[src/rtl/datapath_trace_buffer.sv]
// Triggered capture buffer snooping CHANNELS x WIDTH datapath result buses; drains oldest-first.
// Optional per-row 16-bit timestamps are enabled by defining TRACE_TIMESTAMP_EN.
module datapath_trace_buffer #(
    parameter  int WIDTH    = 32,
    parameter  int CHANNELS = 2,
    parameter  int DEPTH    = 16,
    localparam int CH_BITS  = (CHANNELS > 1) ? $clog2(CHANNELS) : 1,
    localparam int PTR_W    = $clog2(DEPTH),
    localparam int ROW_W    = CHANNELS * WIDTH
) (
    input  logic                Clk,
    input  logic                Reset,
    input  logic [ROW_W-1:0]    SampleIn,
    input  logic                SampleValid,
    input  logic                Arm,
    input  logic [CH_BITS-1:0]  TrigChannel,
    input  logic [WIDTH-1:0]    TrigValue,
    input  logic                ChangeOnly,
    input  logic                RdEn,
    output logic [ROW_W-1:0]    RdData,
    output logic                RdValid,
    output logic [PTR_W:0]      Count,
`ifdef TRACE_TIMESTAMP_EN
    output logic [15:0]         RdTimestamp,
`endif
    output logic [1:0]          State
);

    typedef enum logic [1:0] {
        ST_IDLE    = 2'b00,
        ST_ARMED   = 2'b01,
        ST_CAPTURE = 2'b10,
        ST_DONE    = 2'b11
    } state_t;

    localparam logic [PTR_W:0]   CNT_ONE   = (PTR_W + 1)'(1);
    localparam logic [PTR_W:0]   CNT_LAST  = (PTR_W + 1)'(DEPTH - 1);
    localparam logic [PTR_W:0]   CNT_ZERO  = (PTR_W + 1)'(0);
    localparam logic [PTR_W-1:0] PTR_ONE   = PTR_W'(1);
    localparam logic [PTR_W-1:0] PTR_ZERO  = PTR_W'(0);
    localparam logic [CH_BITS:0] CH_LIMIT  = (CH_BITS + 1)'(CHANNELS);

    state_t               state_r;
    state_t               state_nxt_s;
    logic                 store_s;
    logic                 clear_s;
    logic                 pop_s;
    logic                 trig_hit_s;
    logic                 row_differs_s;
    logic [CH_BITS-1:0]   trig_sel_s;
    logic [WIDTH-1:0]     ch_s [CHANNELS];

    logic [ROW_W-1:0]     mem [DEPTH];
    logic [PTR_W-1:0]     wr_ptr_r;
    logic [PTR_W-1:0]     rd_ptr_r;
    logic [PTR_W:0]       count_r;
    logic [ROW_W-1:0]     last_row_r;
    logic [ROW_W-1:0]     rd_data_r;
    logic                 rd_valid_r;

    for (genvar k = 0; k < CHANNELS; k++) begin : g_ch
        assign ch_s[k] = SampleIn[k*WIDTH +: WIDTH];
    end

    // Out-of-range channel selects fall back to channel 0
    assign trig_sel_s    = ({1'b0, TrigChannel} < CH_LIMIT) ? TrigChannel : CH_BITS'(0);
    assign trig_hit_s    = SampleValid && (ch_s[trig_sel_s] == TrigValue);
    assign row_differs_s = (SampleIn != last_row_r);

    // Capture state register
    always_ff @(posedge Clk or posedge Reset) begin
        if (Reset) begin
            state_r <= ST_IDLE;
        end else begin
            state_r <= state_nxt_s;
        end
    end

    // Next-state and datapath strobes; Arm outranks trigger and store
    always_comb begin
        state_nxt_s = state_r;
        store_s     = 1'b0;
        clear_s     = 1'b0;
        pop_s       = 1'b0;
        case (state_r)
            ST_IDLE: begin
                if (Arm) begin
                    clear_s     = 1'b1;
                    state_nxt_s = ST_ARMED;
                end else begin
                    state_nxt_s = ST_IDLE;
                end
            end
            ST_ARMED: begin
                if (Arm) begin
                    clear_s     = 1'b1;
                    state_nxt_s = ST_ARMED;
                end else if (trig_hit_s) begin
                    store_s     = 1'b1;
                    state_nxt_s = ST_CAPTURE;
                end else begin
                    state_nxt_s = ST_ARMED;
                end
            end
            ST_CAPTURE: begin
                if (Arm) begin
                    clear_s     = 1'b1;
                    state_nxt_s = ST_ARMED;
                end else if (SampleValid && (!ChangeOnly || row_differs_s)) begin
                    store_s     = 1'b1;
                    state_nxt_s = (count_r == CNT_LAST) ? ST_DONE : ST_CAPTURE;
                end else begin
                    state_nxt_s = ST_CAPTURE;
                end
            end
            ST_DONE: begin
                if (RdEn && (count_r != CNT_ZERO)) begin
                    pop_s       = 1'b1;
                    state_nxt_s = (count_r == CNT_ONE) ? ST_IDLE : ST_DONE;
                end else begin
                    state_nxt_s = ST_DONE;
                end
            end
            default: begin
                state_nxt_s = ST_IDLE;
            end
        endcase
    end

    // Pointers, occupancy, last-stored row and registered read port
    always_ff @(posedge Clk or posedge Reset) begin
        if (Reset) begin
            wr_ptr_r   <= PTR_ZERO;
            rd_ptr_r   <= PTR_ZERO;
            count_r    <= CNT_ZERO;
            last_row_r <= '0;
            rd_data_r  <= '0;
            rd_valid_r <= 1'b0;
        end else begin
            rd_valid_r <= 1'b0;
            if (clear_s) begin
                wr_ptr_r <= PTR_ZERO;
                rd_ptr_r <= PTR_ZERO;
                count_r  <= CNT_ZERO;
            end else if (store_s) begin
                wr_ptr_r   <= wr_ptr_r + PTR_ONE;
                count_r    <= count_r + CNT_ONE;
                last_row_r <= SampleIn;
            end else if (pop_s) begin
                rd_ptr_r   <= rd_ptr_r + PTR_ONE;
                count_r    <= count_r - CNT_ONE;
                rd_data_r  <= mem[rd_ptr_r];
                rd_valid_r <= 1'b1;
            end
        end
    end

    // Row storage; contents are never cleared, occupancy gates every read
    always_ff @(posedge Clk) begin
        if (store_s) begin
            mem[wr_ptr_r] <= SampleIn;
        end
    end

`ifdef TRACE_TIMESTAMP_EN
    logic [15:0] ts_r;
    logic [15:0] ts_mem [DEPTH];
    logic [15:0] rd_ts_r;

    // Free-running cycle stamp
    always_ff @(posedge Clk or posedge Reset) begin
        if (Reset) begin
            ts_r <= 16'h0000;
        end else begin
            ts_r <= ts_r + 16'h0001;
        end
    end

    // Stamp captured alongside each stored row
    always_ff @(posedge Clk) begin
        if (store_s) begin
            ts_mem[wr_ptr_r] <= ts_r;
        end
    end

    // Timestamp read register, same timing as the row read
    always_ff @(posedge Clk or posedge Reset) begin
        if (Reset) begin
            rd_ts_r <= 16'h0000;
        end else if (pop_s) begin
            rd_ts_r <= ts_mem[rd_ptr_r];
        end
    end

    assign RdTimestamp = rd_ts_r;
`endif

    assign RdData  = rd_data_r;
    assign RdValid = rd_valid_r;
    assign Count   = count_r;
    assign State   = state_r;

endmodule

[config.mk]
export PLATFORM = ihp-sg13g2
export DESIGN_NAME = datapath_trace_buffer
export DESIGN_NICKNAME = d
export VERILOG_FILES = /design/src/rtl/datapath_trace_buffer.sv
export SDC_FILE = /design/constraint.sdc
export NUM_CORES = 1
export LEC_CHECK = 0
export BUFFER_PORTS_ARGS = -buffer_cell sg13g2_buf_2
export CAP_MARGIN = 10
export CORE_ASPECT_RATIO = 1.75
export CORE_MARGIN = 20
export CORE_UTILIZATION = 45
export CTS_BUF_LIST = sg13g2_buf_8
export DETAILED_ROUTE_END_ITERATION = 6
export SYNTH_ARGS = -nofsm -noshare
export SYNTH_HDL_FRONTEND = slang
export SYNTH_SLANG_ARGS = --single-unit
[constraint.sdc]
create_clock -name Clk -period 8.3 [get_ports Clk]
set_input_delay 0 -clock Clk [delete_from_list [all_inputs] [get_ports Clk]]
set_output_delay 0 -clock Clk [all_outputs]
set_load 0.01 [all_outputs]
==> results of run 1 <==
## worst max-delay path, delay by kind of cell, from the launching register on
family	cells	cell delay, ns
AND/OR/NAND/NOR	3	0.75
buffers and inverters	4	1.40
flip-flops	1	0.20
AO/OA/AOI/OAI	2	0.92
multiplexers	1	0.22
XOR/XNOR	1	0.13
## layout make-up
class | count | area, um^2 | share of cell area [%]
tie cells | 1024 | 7432 | 6.609
repair buffers | 689 | 5942 | 5.284
diodes | 1 | 5.443 | 0.004841
clock buffers | 209 | 4930 | 4.384
flip-flops and latches | 1168 | 57220 | 50.88
multi-input cells | 1769 | 36760 | 32.69
clock inverters | 3 | 29.03 | 0.02582
inverters | 24 | 130.6 | 0.1162
## kinds of logic after synthesis
logic type      count (synthesis)  synth area share (%)
mux                          1509                 33.96
flops                        1168                 57.53
buf+inv                       389                 5.493
simple gates                  136                 1.332
xor+xnor                       83                 1.211
compound gates                 41                0.4669
other cells                     1              0.007298
## state kept, by name, summed over array words and instances, names as in the netlist
| register | count |
|---|---|
| wr_ptr_r | 4 |
| last_row_r | 64 |
| RdValid | 1 |
| mem | 1024 |
| RdData | 64 |
| State | 2 |
| rd_ptr_r | 4 |
| Count | 5 |
## metal layers
layer | routed length [um] | up-vias
Metal2 | 108200 | 14300
Metal3 | 88270 | 243
Metal5 | 20 | -
Metal1 | - | 15660
Metal4 | 1821 | 3
## power by group
group / internal [mW] / switching (mW)
Clock: 1.86 / 1.48
Combinational: 0.0616 / 0.173
Sequential: 7.61 / 0.00000000453
Total: 9.53 / 1.65
## layout by cell type, fill, tap and decap left out, types with 3 or more instances in the layout
cell	count
o21ai_1	12
nand2b_1	6
nand2_1	13
inv_1	26
and3_1	3
nor2b_1	14
nor4_2	4
xnor2_1	31
dlygate4sd3_1	69
mux2_1	1187
buf_2	174
nand3_1	16
a21oi_2	12
xor2_1	52
nor3_1	12
nor2_1	20
and2_1	4
a21oi_1	8
a22oi_1	5
buf_1	446
buf_8	209
nand4_1	20
or2_1	3
tiehi	1024
mux4_1	320
nor4_1	16
dfrbpq_1	1168
## repair_timing
action / 4_1_cts / 5_1_grt
hold buffers: 68 / 1
setup buffers: 0 / 0
hold endpoints to repair: 614 / 2
## metrics by stage
stage	setup WS [ns]	power [mW]	hold slack (ns)	cells
after floorplan	5.636	7.828	0.1673	4350
after global placement	4.417	7.897	0.2358	4605
after detailed placement	4.375	7.895	0.2321	4605
after CTS	4.525	11.20	0.009475	4885
after global routing	4.349	11.44	0.005095	4886
final	4.552	11.19	0.09167	4887
## worst paths after layout
path                       slack [ns]    endpoint  cells after the start
max in group asynchronous        6.26     RdValid                     10
min reg2reg                      0.31  RdData[49]                      1
max                              4.55  mem[7][16]                     11
min in group asynchronous        0.17  RdData[63]                      3
max reg2reg                      4.55  mem[7][16]                     11
min                              0.09    Count[3]                      6
==> run_results.csv, run 1 <==
group,metric,value,unit
clock_tree,cts-buffers-inserted,196,
worst_setup_path,critPathMaxFanout,8,
worst_setup_path,path_cells,"xor2_1 -> nor4_1 -> nand4_1 -> nor4_2 -> a21oi_2 -> buf_1 -> o21ai_1 -> buf_1 -> buf_1 -> buf_1 -> mux2_1",
floorplan,coreArea,218900,um^2
drt,wirelength,198.3,mm
timing,fmax,266.8,MHz
floorplan,io_pins,175,
pwr,ir_drop,1.477,mV
global_routing,metal2_usage,23.86,%
drt,first_iter_violations,1355,
worst_setup_path,slowest_delay,0.71,ns
finish,synthToLayoutAreaGrowth,13.07,%
logic_synthesis,synth_top_cell_by_area,"dfrbpq_1",
clock_tree,clockBufferDepth,4,
logic_synthesis,seq_area_frac_synth,57.53,%
timing,drv_fanout,2,
floorplan,die_w,395.4,um
finish,design_area,112500,um^2
timing,setup_viol,0,
global_routing,grt-ovfl-total,0,
global_routing,grt_start_max_net_pins,17,
timing,fin_setup_tns,0,ns
timing,relSlewSlack,64.48,%
finish,n_fill_cell,11310,
timing,finalCriticalPeriod,3.748,ns
global_routing,use_metal3,15.82,%
run_status,violations,"fanout limit",
drt,viasPerCell,6.181,
global_routing,grt_pass1_vias,33240,
placed_design,portBuffers,174,
drt,ant_nets,0,
pwr,power_density,99.51,nW/um^2
clock_tree,clock-root-buffer,"buf_8",
run_status,outcome,"finished with violations",
worst_setup_path,cp-startpoint,"last_row_r[56]",
logic_synthesis,synth.most_common_cell,"mux2_1",
worst_setup_path,cpMaxStageDelayCell,"o21ai_1",
worst_hold_path,min_from,"SampleValid",
logic_synthesis,netlist.area_leader.share,57.53,%
drt,vias,30210,
global_routing,antenna_found_initial,1,
worst_setup_path,r2r_start,"last_row_r[56]",
logic_synthesis,yosysWarnings,1,
timing,drv_slew,0,
finish,fin_util,51.38,%
logic_synthesis,synth_common_cells,"mux2_1 (1187), dfrbpq_1 (1168), mux4_1 (320), buf_1 (169), buf_8 (82)",
worst_setup_path,critPathRequiredTime,8.66,ns
clock_tree,clk_latency,0.49,ns
worst_setup_path,cpMostUsedCell,"buf_1",
worst_setup_path,path_class,"flop to flop",
global_routing,grt_pass1_wl,285.6,mm
global_routing,top_usage_layer,"Metal2",
worst_hold_path,hp-class,"input pin to flop",
finish,nNetsFinal,4975,
timing,hold_violations,0,
timing,skew,0.02176,ns
floorplan,die_h,661.9,um
global_routing,grt_usage,9.757,%
placed_design,dp_hpwl,149.5,mm
finish,final_layout_size_suffix_gt1_share,8.269,%
clock_tree,cts.clk_slew.worst_paths,0.03,ns
worst_setup_path,startpoint_type,"flop",
placed_design,gp_congestion,0.5063,
timing,finalCritPeriodShare,45.15,%
floorplan,std_cell_rows,163,
floorplan,die-area,261700,um^2
worst_setup_path,cp-end-kind,"flop",
clock_tree,post_cts_resized,0,
clock_tree,ctsHtreeMaxLevel,5,
timing,tightest_slew,0.8907,ns
logic_synthesis,synth_area_leaders,"dfrbpq_1 (58%), mux2_1 (22%), mux4_1 (12%)",
logic_synthesis,ys_types,35,
drt,routedWlPerCell,40.57,um
global_routing,use_metal4,0.05248,%
clock_tree,cts_tree,"built",
floorplan,tap_cells,0,
worst_setup_path,arrival,4.11,ns
logic_synthesis,ys_ff_latch,1168,
drt,dr.pass1.iters,5,
placed_design,placed_cell_area,106400,um^2
logic_synthesis,synth-main-ff-cell,"dfrbpq_1",
drt,drc,0,
clock_tree,clock_sinks,1168,
pwr,p_leak,7323,nW
logic_synthesis,syn_inst,3327,
flow_run,maxCapViolCount,0,
logic_synthesis,synth_area,99450,um^2
logic_synthesis,avgSynthCellArea,29.89,um^2
floorplan,start_util,45.44,%
timing,grt_setup_unrepaired,"no",
Note: power is estimated with default switching activity, not from simulation.
==> run 2, diff against run 1 <==
- ABC_AREA: default -> 1
- clock period: 8.3 -> 3.6 ns (I/O delays scaled with it)
==> run 2 against run 1 <==
The run still ends with fanout limit unresolved. Critical path depth rose by 6. Clock power rose by 130%. First-iteration DRC count rose by 140%. Synthesized cell count rose by 83%. Wire length rose by 22%. Die area rose by 3.7%. Worst setup slack got worse by 4.2 ns. Critical path type is now input pin to flop. Largest cell class unchanged.
==> run_results.csv, run 2 <==
group,metric,value,unit
global_routing,grt_start_max_net_pins,17,
drt,routedWlPerCell,30.83,um
pwr,p_total,29.58,mW
clock_tree,clockBufferDepth,4,
pwr,pwr-share-clk,26.1,%
pwr,seq_power_share,66.2,%
worst_setup_path,cp-startpoint,"SampleIn[18]",
logic_synthesis,netlist.area_leader.share,55.31,%
worst_setup_path,ff2ff_path_depth,15,
finish,final_layout_size_suffix_gt1_share,7.859,%
worst_setup_path,r2r_start,"last_row_r[15]",
clock_tree,cts_setup_buffers,0,
timing,drv_slew,0,
drt,first_iter_violations,3261,
clock_tree,cts.clk_slew.worst_paths,0.04,ns
drt,drc,0,
floorplan,std_cell_rows,167,
logic_synthesis,synth_common_cells,"nand2_1 (1205), o21ai_1 (1188), dfrbpq_1 (1168), nand3_1 (451), nand2b_1 (339)",
global_routing,grt_usage,11.37,%
placed_design,gp_congestion,0.5527,
pwr,netSwitchingFraction,17.51,%
clock_tree,cts_tree,"built",
flow_run,maxCapViolCount,0,
finish,layout_commonest_cell,"nand2_1",
pwr,p_int,24.39,mW
logic_synthesis,synth-xor-area-share,0.5753,%
worst_setup_path,critPathMaxFanout,8,
global_routing,grt_pass1_vias,47010,
logic_synthesis,synth-main-ff-cell,"dfrbpq_1",
placed_design,portBuffers,174,
pwr,p_switching,5.178,mW
clock_tree,clock_sinks,1168,
finish,n_fill_cell,13060,
floorplan,die-area,271400,um^2
logic_synthesis,synth_mux_area_share,0.08770,%
logic_synthesis,synth.most_common_cell,"nand2_1",
timing,hold_violations,0,
timing,tightest_slew,0.9509,ns
worst_setup_path,timing.rr.end,"mem[12][30]",
floorplan,tap_cells,0,
worst_setup_path,cp-end-kind,"flop",
logic_synthesis,yosys.area_share.simple,18.59,%
pwr,ir_drop,8.743,mV
clock_tree,clock-root-buffer,"buf_8",
worst_setup_path,critPathRequiredTime,3.94,ns
worst_hold_path,hp-class,"input pin to flop",
drt,vias,48330,
global_routing,grt-ovfl-total,0,
logic_synthesis,ys_ff_latch,1168,
finish,nNetsFinal,7941,
worst_setup_path,ff2ff_setup_slack,0.67,ns
logic_synthesis,avgSynthCellArea,16.96,um^2
finish,design_area,116800,um^2
timing,finalCritPeriodShare,88.95,%
pwr,p_leak,7509,nW
global_routing,antenna_found_initial,4,
drt,wirelength,242.5,mm
global_routing,grt_pass1_wl,357.0,mm
drt,viasPerCell,6.145,
timing,relSlewSlack,62.08,%
clock_tree,post_cts_resized,0,
floorplan,start_util,45.28,%
drt,ant_nets,0,
finish,largest_reg_flops,1024,
logic_synthesis,synth_area_leaders,"dfrbpq_1 (55%), o21ai_1 (10%), nand2_1 (8.5%)",
clock_tree,clk_latency,0.48,ns
finish,final_cell_mix,"nand2_1 (1205), o21ai_1 (1188), dfrbpq_1 (1168)",
timing,fmax,312.3,MHz
worst_setup_path,path_class,"input pin to flop",
worst_setup_path,arrival,3.54,ns
run_status,violations,"fanout limit",
finish,synthToLayoutAreaGrowth,12.86,%
drt,dr.pass1.iters,5,
logic_synthesis,ys_types,34,
run_status,outcome,"finished with violations",
clock_tree,ctsHtreeMaxLevel,5,
logic_synthesis,synth_top_cell_by_area,"dfrbpq_1",
timing,finalCriticalPeriod,3.202,ns
timing,fin_setup_tns,0,ns
timing,setup_viol,0,
floorplan,coreArea,228500,um^2
finish,max_flop_register,"mem",
timing,drv_fanout,2,
pwr,power_density,253.3,nW/um^2
floorplan,die_w,402.4,um
logic_synthesis,syn_inst,6101,
clock_tree,cts-buffers-inserted,196,
logic_synthesis,synth_area,103500,um^2
timing,skew,0.02375,ns
pwr,share_comb_of_total_power,7.7,%
logic_synthesis,synth_comb_area_leader,"simple AND/OR/NAND/NOR gates",
worst_setup_path,startpoint_type,"input pin",
timing,grt_setup_unrepaired,"no",
logic_synthesis,seq_area_frac_synth,55.31,%
placed_design,dp_hpwl,187.8,mm
worst_setup_path,critPathCapture,"mem[12][30]",
logic_synthesis,yosysWarnings,1,
floorplan,io_pins,175,
logic_synthesis,synth_compound_area_share,16.16,%
placed_design,placed_cell_area,110500,um^2
floorplan,die_h,674.3,um
## run 2: power by group through the flow
stage / combinational, mW / clock [mW] / sequential (mW)
after floorplan: 1.37 / 0 / 19.7
after global placement: 2.18 / 0 / 19.7
after detailed placement: 2.22 / 0 / 19.8
after CTS: 2.28 / 7.74 / 19.6
after global routing: 2.57 / 8.21 / 19.6
final: 2.28 / 7.73 / 19.6
## run 2: how the worst min path moves through the flow
stage,startpoint,endpoint,depth (start not counted)
2_1_floorplan,SampleIn[18],last_row_r[18],2
3_3_place_gp,SampleIn[2],last_row_r[2],3
3_5_place_dp,SampleIn[18],last_row_r[18],3
4_1_cts,SampleIn[37],last_row_r[37],4
5_1_grt,SampleIn[8],last_row_r[8],4
6_report,SampleIn[33],last_row_r[33],3
## run 2: cells by family (layout without fill, tap and decap cells)
| family | after synthesis | count (layout) |
|---|---|---|
| other | 1 | 1038 |
| buffers and inverters | 761 | 1488 |
| AO/OA/AOI/OAI | 1740 | 1740 |
| AND/OR/NAND/NOR | 2385 | 2385 |
| XOR/XNOR | 41 | 41 |
| multiplexers | 5 | 5 |
| flip-flops | 1168 | 1168 |
## run 2: critical path: stages
cell and delay [ns]:
dlygate4sd3_1 0.36, dlygate4sd3_1 0.40, buf_2 0.10, inv_2 0.06, o21ai_1 0.08, xor2_1 0.11
nor3_1 0.14, nand2_1 0.11, nor2_2 0.11, nand3_1 0.26, nand2_2 0.19, nand3_1 0.75
buf_8 0.25, buf_1 0.23, buf_1 0.15, buf_1 0.13, o21ai_1 0.09
## run 2: repair_timing
action,in CTS,in global routing
hold buffers,68,7
setup endpoints to repair,0,0
endpoints found under the hold margin,452,7
## run 2: cell type report
type	instances	area [um^2]	share of cell area, %
multi-input cells	4171	36630	31.38
clock buffers	209	4930	4.222
repair buffers	1121	9507	8.143
diodes	14	76.20	0.06527
flip-flops and latches	1168	57220	49.01
tie cells	1024	7432	6.365
clock inverters	2	25.40	0.02176
inverters	156	936.2	0.8018
## run 2: metal layers
layer	vias up	GRT usage [%]	wire length (um)
Metal5	-	0	109
Metal4	22	0.6323	13900
Metal2	22820	29.03	128700
Metal3	1589	16.95	99760
Metal1	23900	-	-
## run 2: per-stage QoR
stage	cells	setup WS [ns]	hold WS [ns]	utilization, %
2_1_floorplan	7124	0.9361	0.09939	-
3_3_place_gp	7564	0.4580	0.1860	48.36
3_5_place_dp	7565	0.3748	0.1916	48.37
4_1_cts	7844	0.6814	0.00006489	51.02
5_1_grt	7865	0.2986	0.001559	51.11
6_report	7865	0.3977	0.1075	51.11
==> run 3, diff against run 2 <==
- CELL_PAD_IN_SITES_DETAIL_PLACEMENT: default -> 0
- CELL_PAD_IN_SITES_GLOBAL_PLACEMENT: default -> 1
- CORE_MARGIN: 20 -> 35
- CORE_UTILIZATION: 45 -> 44
- PLACE_DENSITY_LB_ADDON: default -> 0.1
==> run 3 against run 2 <==
The flow still finishes with violations (fanout limit). Die area rose by 14%. Clock skew rose by 0.0072 ns. Maximum frequency rose by 5.8%. Total power barely moved. Register-to-register slack got worse by 0.03 ns. Highest routed layer unchanged. Non-clock buffer count rose by 8.
==> run_results.csv, run 3 (synthesized netlist as in run 2, its figures left out) <==
group,metric,value,unit
run_status,outcome,"finished with violations",
run_status,violations,"fanout limit",
placed_design,portBuffers,174,
worst_setup_path,startpoint_type,"input pin",
finish,n_fill_cell,13710,
pwr,power_density,253.3,nW/um^2
pwr,ir_drop,7.070,mV
drt,wl_metal3,110.4,mm
pwr,p_switching,5.207,mW
floorplan,io_pins,175,
placed_design,dp_hpwl,195.9,mm
floorplan,std_cell_rows,168,
timing,fmax,330.3,MHz
floorplan,die_h,711.4,um
finish,nNetsFinal,7948,
clock_tree,ctsHtreeMaxLevel,5,
finish,largest_reg_flops,1024,
worst_setup_path,critPathRequiredTime,3.96,ns
finish,final_cell_mix,"nand2_1 (1205), o21ai_1 (1188), dfrbpq_1 (1168)",
placed_design,placed_cell_area,110600,um^2
clock_tree,clk_latency,0.51,ns
worst_setup_path,cp-end-kind,"flop",
timing,relSlewSlack,61.37,%
clock_tree,cts_tree,"built",
drt,dr.pass1.iters,5,
clock_tree,clock-root-buffer,"buf_8",
global_routing,grt_usage,10.43,%
drt,wirelength,255.4,mm
drt,viasPerCell,5.992,
finish,multiInputGateArea,36630,um^2
floorplan,start_util,44.48,%
clock_tree,post_cts_resized,0,
finish,layout_commonest_cell,"nand2_1",
drt,metal4WireLength,8.174,mm
global_routing,grt-ovfl-total,0,
clock_tree,clock_sinks,1168,
global_routing,grt_pass1_wl,369.3,mm
clock_tree,cts-buffers-inserted,195,
clock_tree,cts.clk_slew.worst_paths,0.03,ns
pwr,netSwitchingFraction,17.59,%
finish,ff_latch_area,57220,um^2
floorplan,die-area,310600,um^2
timing,hold_violations,0,
drt,routedWlPerCell,32.47,um
drt,first_iter_violations,2408,
worst_setup_path,arrival,3.39,ns
flow_run,maxCapViolCount,0,
timing,fin_setup_tns,0,ns
timing,drv_slew,0,
drt,vias,47120,
global_routing,grt_pass1_vias,47070,
drt,wl_metal2,136.4,mm
timing,setup_viol,0,
timing,finalCriticalPeriod,3.028,ns
floorplan,coreArea,232600,um^2
timing,drv_fanout,3,
drt,ant_nets,0,
drt,drc,0,
pwr,share_comb_of_total_power,7.8,%
timing,skew,0.03090,ns
finish,synthToLayoutAreaGrowth,12.97,%
finish,final_layout_size_suffix_gt1_share,8.057,%
pwr,pwr-share-clk,26.2,%
pwr,seq_power_share,66.0,%
pwr,p_int,24.39,mW
global_routing,grt_start_max_net_pins,17,
timing,grt_setup_unrepaired,"no",
floorplan,tap_cells,0,
finish,design_area,116900,um^2
pwr,p_leak,7694,nW
floorplan,die_w,436.5,um
timing,tightest_slew,0.9685,ns
worst_hold_path,hp-class,"input pin to flop",
placed_design,gp_congestion,0.5226,
worst_setup_path,path_class,"input pin to flop",
finish,max_flop_register,"mem",
global_routing,antenna_found_initial,3,
clock_tree,clockBufferDepth,4,
worst_setup_path,critPathMaxFanout,8,
timing,finalCritPeriodShare,84.10,%
run 3: cell types whose count changed in the layout (fill, tap and decap cells not counted):
cell	delta
antennanp	-7
buf_1	-15
buf_2	+15
buf_4	+1
buf_8	+2
dlygate4sd3_1	+5
inv_2	-1
inv_8	-1
run 3: worst paths after layout:
check	start	endpoint	slack, ns	cells after the start
max	SampleIn[25]	mem[6][13]	0.57	20
min	SampleIn[40]	last_row_r[40]	0.11	4
max reg2reg	last_row_r[15]	mem[6][13]	0.64	16
min reg2reg	mem[12][3]	mem[12][3]	0.29	2
max in group asynchronous	Reset	last_row_r[19]	2.63	5
min in group asynchronous	Reset	RdData[41]	0.47	3
run 3: per-stage QoR:
stage	setup slack (ns)	hold WS (ns)	std cells	utilization, %	total power, mW
finish	0.5723	0.1106	7864	50.25	29.60
floorplan	0.9361	0.09939	7124	-	21.05
global placement	0.07697	0.1881	7565	47.53	21.94
global route	0.3146	0.004010	7857	50.23	30.53
detailed placement	0.06556	0.1908	7565	47.53	21.99
CTS	0.2123	0.002998	7849	50.18	29.69
run 3: critical path, stage by stage:
cell           delay [ns]
dlygate4sd3_1        0.35
dlygate4sd3_1        0.38
buf_2                0.12
nor2_1               0.11
a21oi_1              0.11
nor2b_1              0.12
nand2_1              0.10
nor2_1               0.07
nand2_1              0.04
nor2_1               0.06
nand2_1              0.09
nand2_1              0.18
nand2_2              0.17
buf_2                0.15
nand3_1              0.66
buf_8                0.26
buf_2                0.13
buf_1                0.16
nand2_1              0.06
o21ai_1              0.05
run 3: timing repair:
action / 4_1_cts / 5_1_grt
hold buffers: 75 / 5
endpoints found under the hold margin: 471 / 4
setup buffers: 0 / 3
endpoints found under the setup margin: 0 / 4
run 3: power groups by stage:
stage               Combinational (mW)  Clock [mW]  Sequential (mW)
floorplan                         1.37           0             19.7
global placement                  2.23           0             19.7
detailed placement                2.25           0             19.7
CTS                               2.32        7.82             19.5
global route                      2.60        8.31             19.6
finish                            2.29        7.77             19.5
run 3: layout make-up:
class / count / area share, %
timing repair buffer: 1129 / 8.281
inverter: 156 / 0.8011
multi-input combinational: 4171 / 31.35
sequential: 1168 / 48.96
clock buffer: 209 / 4.218
antenna: 7 / 0.03260
tie: 1024 / 6.359
run 3: routing by layer:
metal	global-route usage (%)	part of all wire [%]	up-vias
Metal5	0.03601	0.16	-
Metal4	0.2940	3.2	21
Metal3	16.36	43	986
Metal2	25.90	53	22180
Metal1	-	-	23930
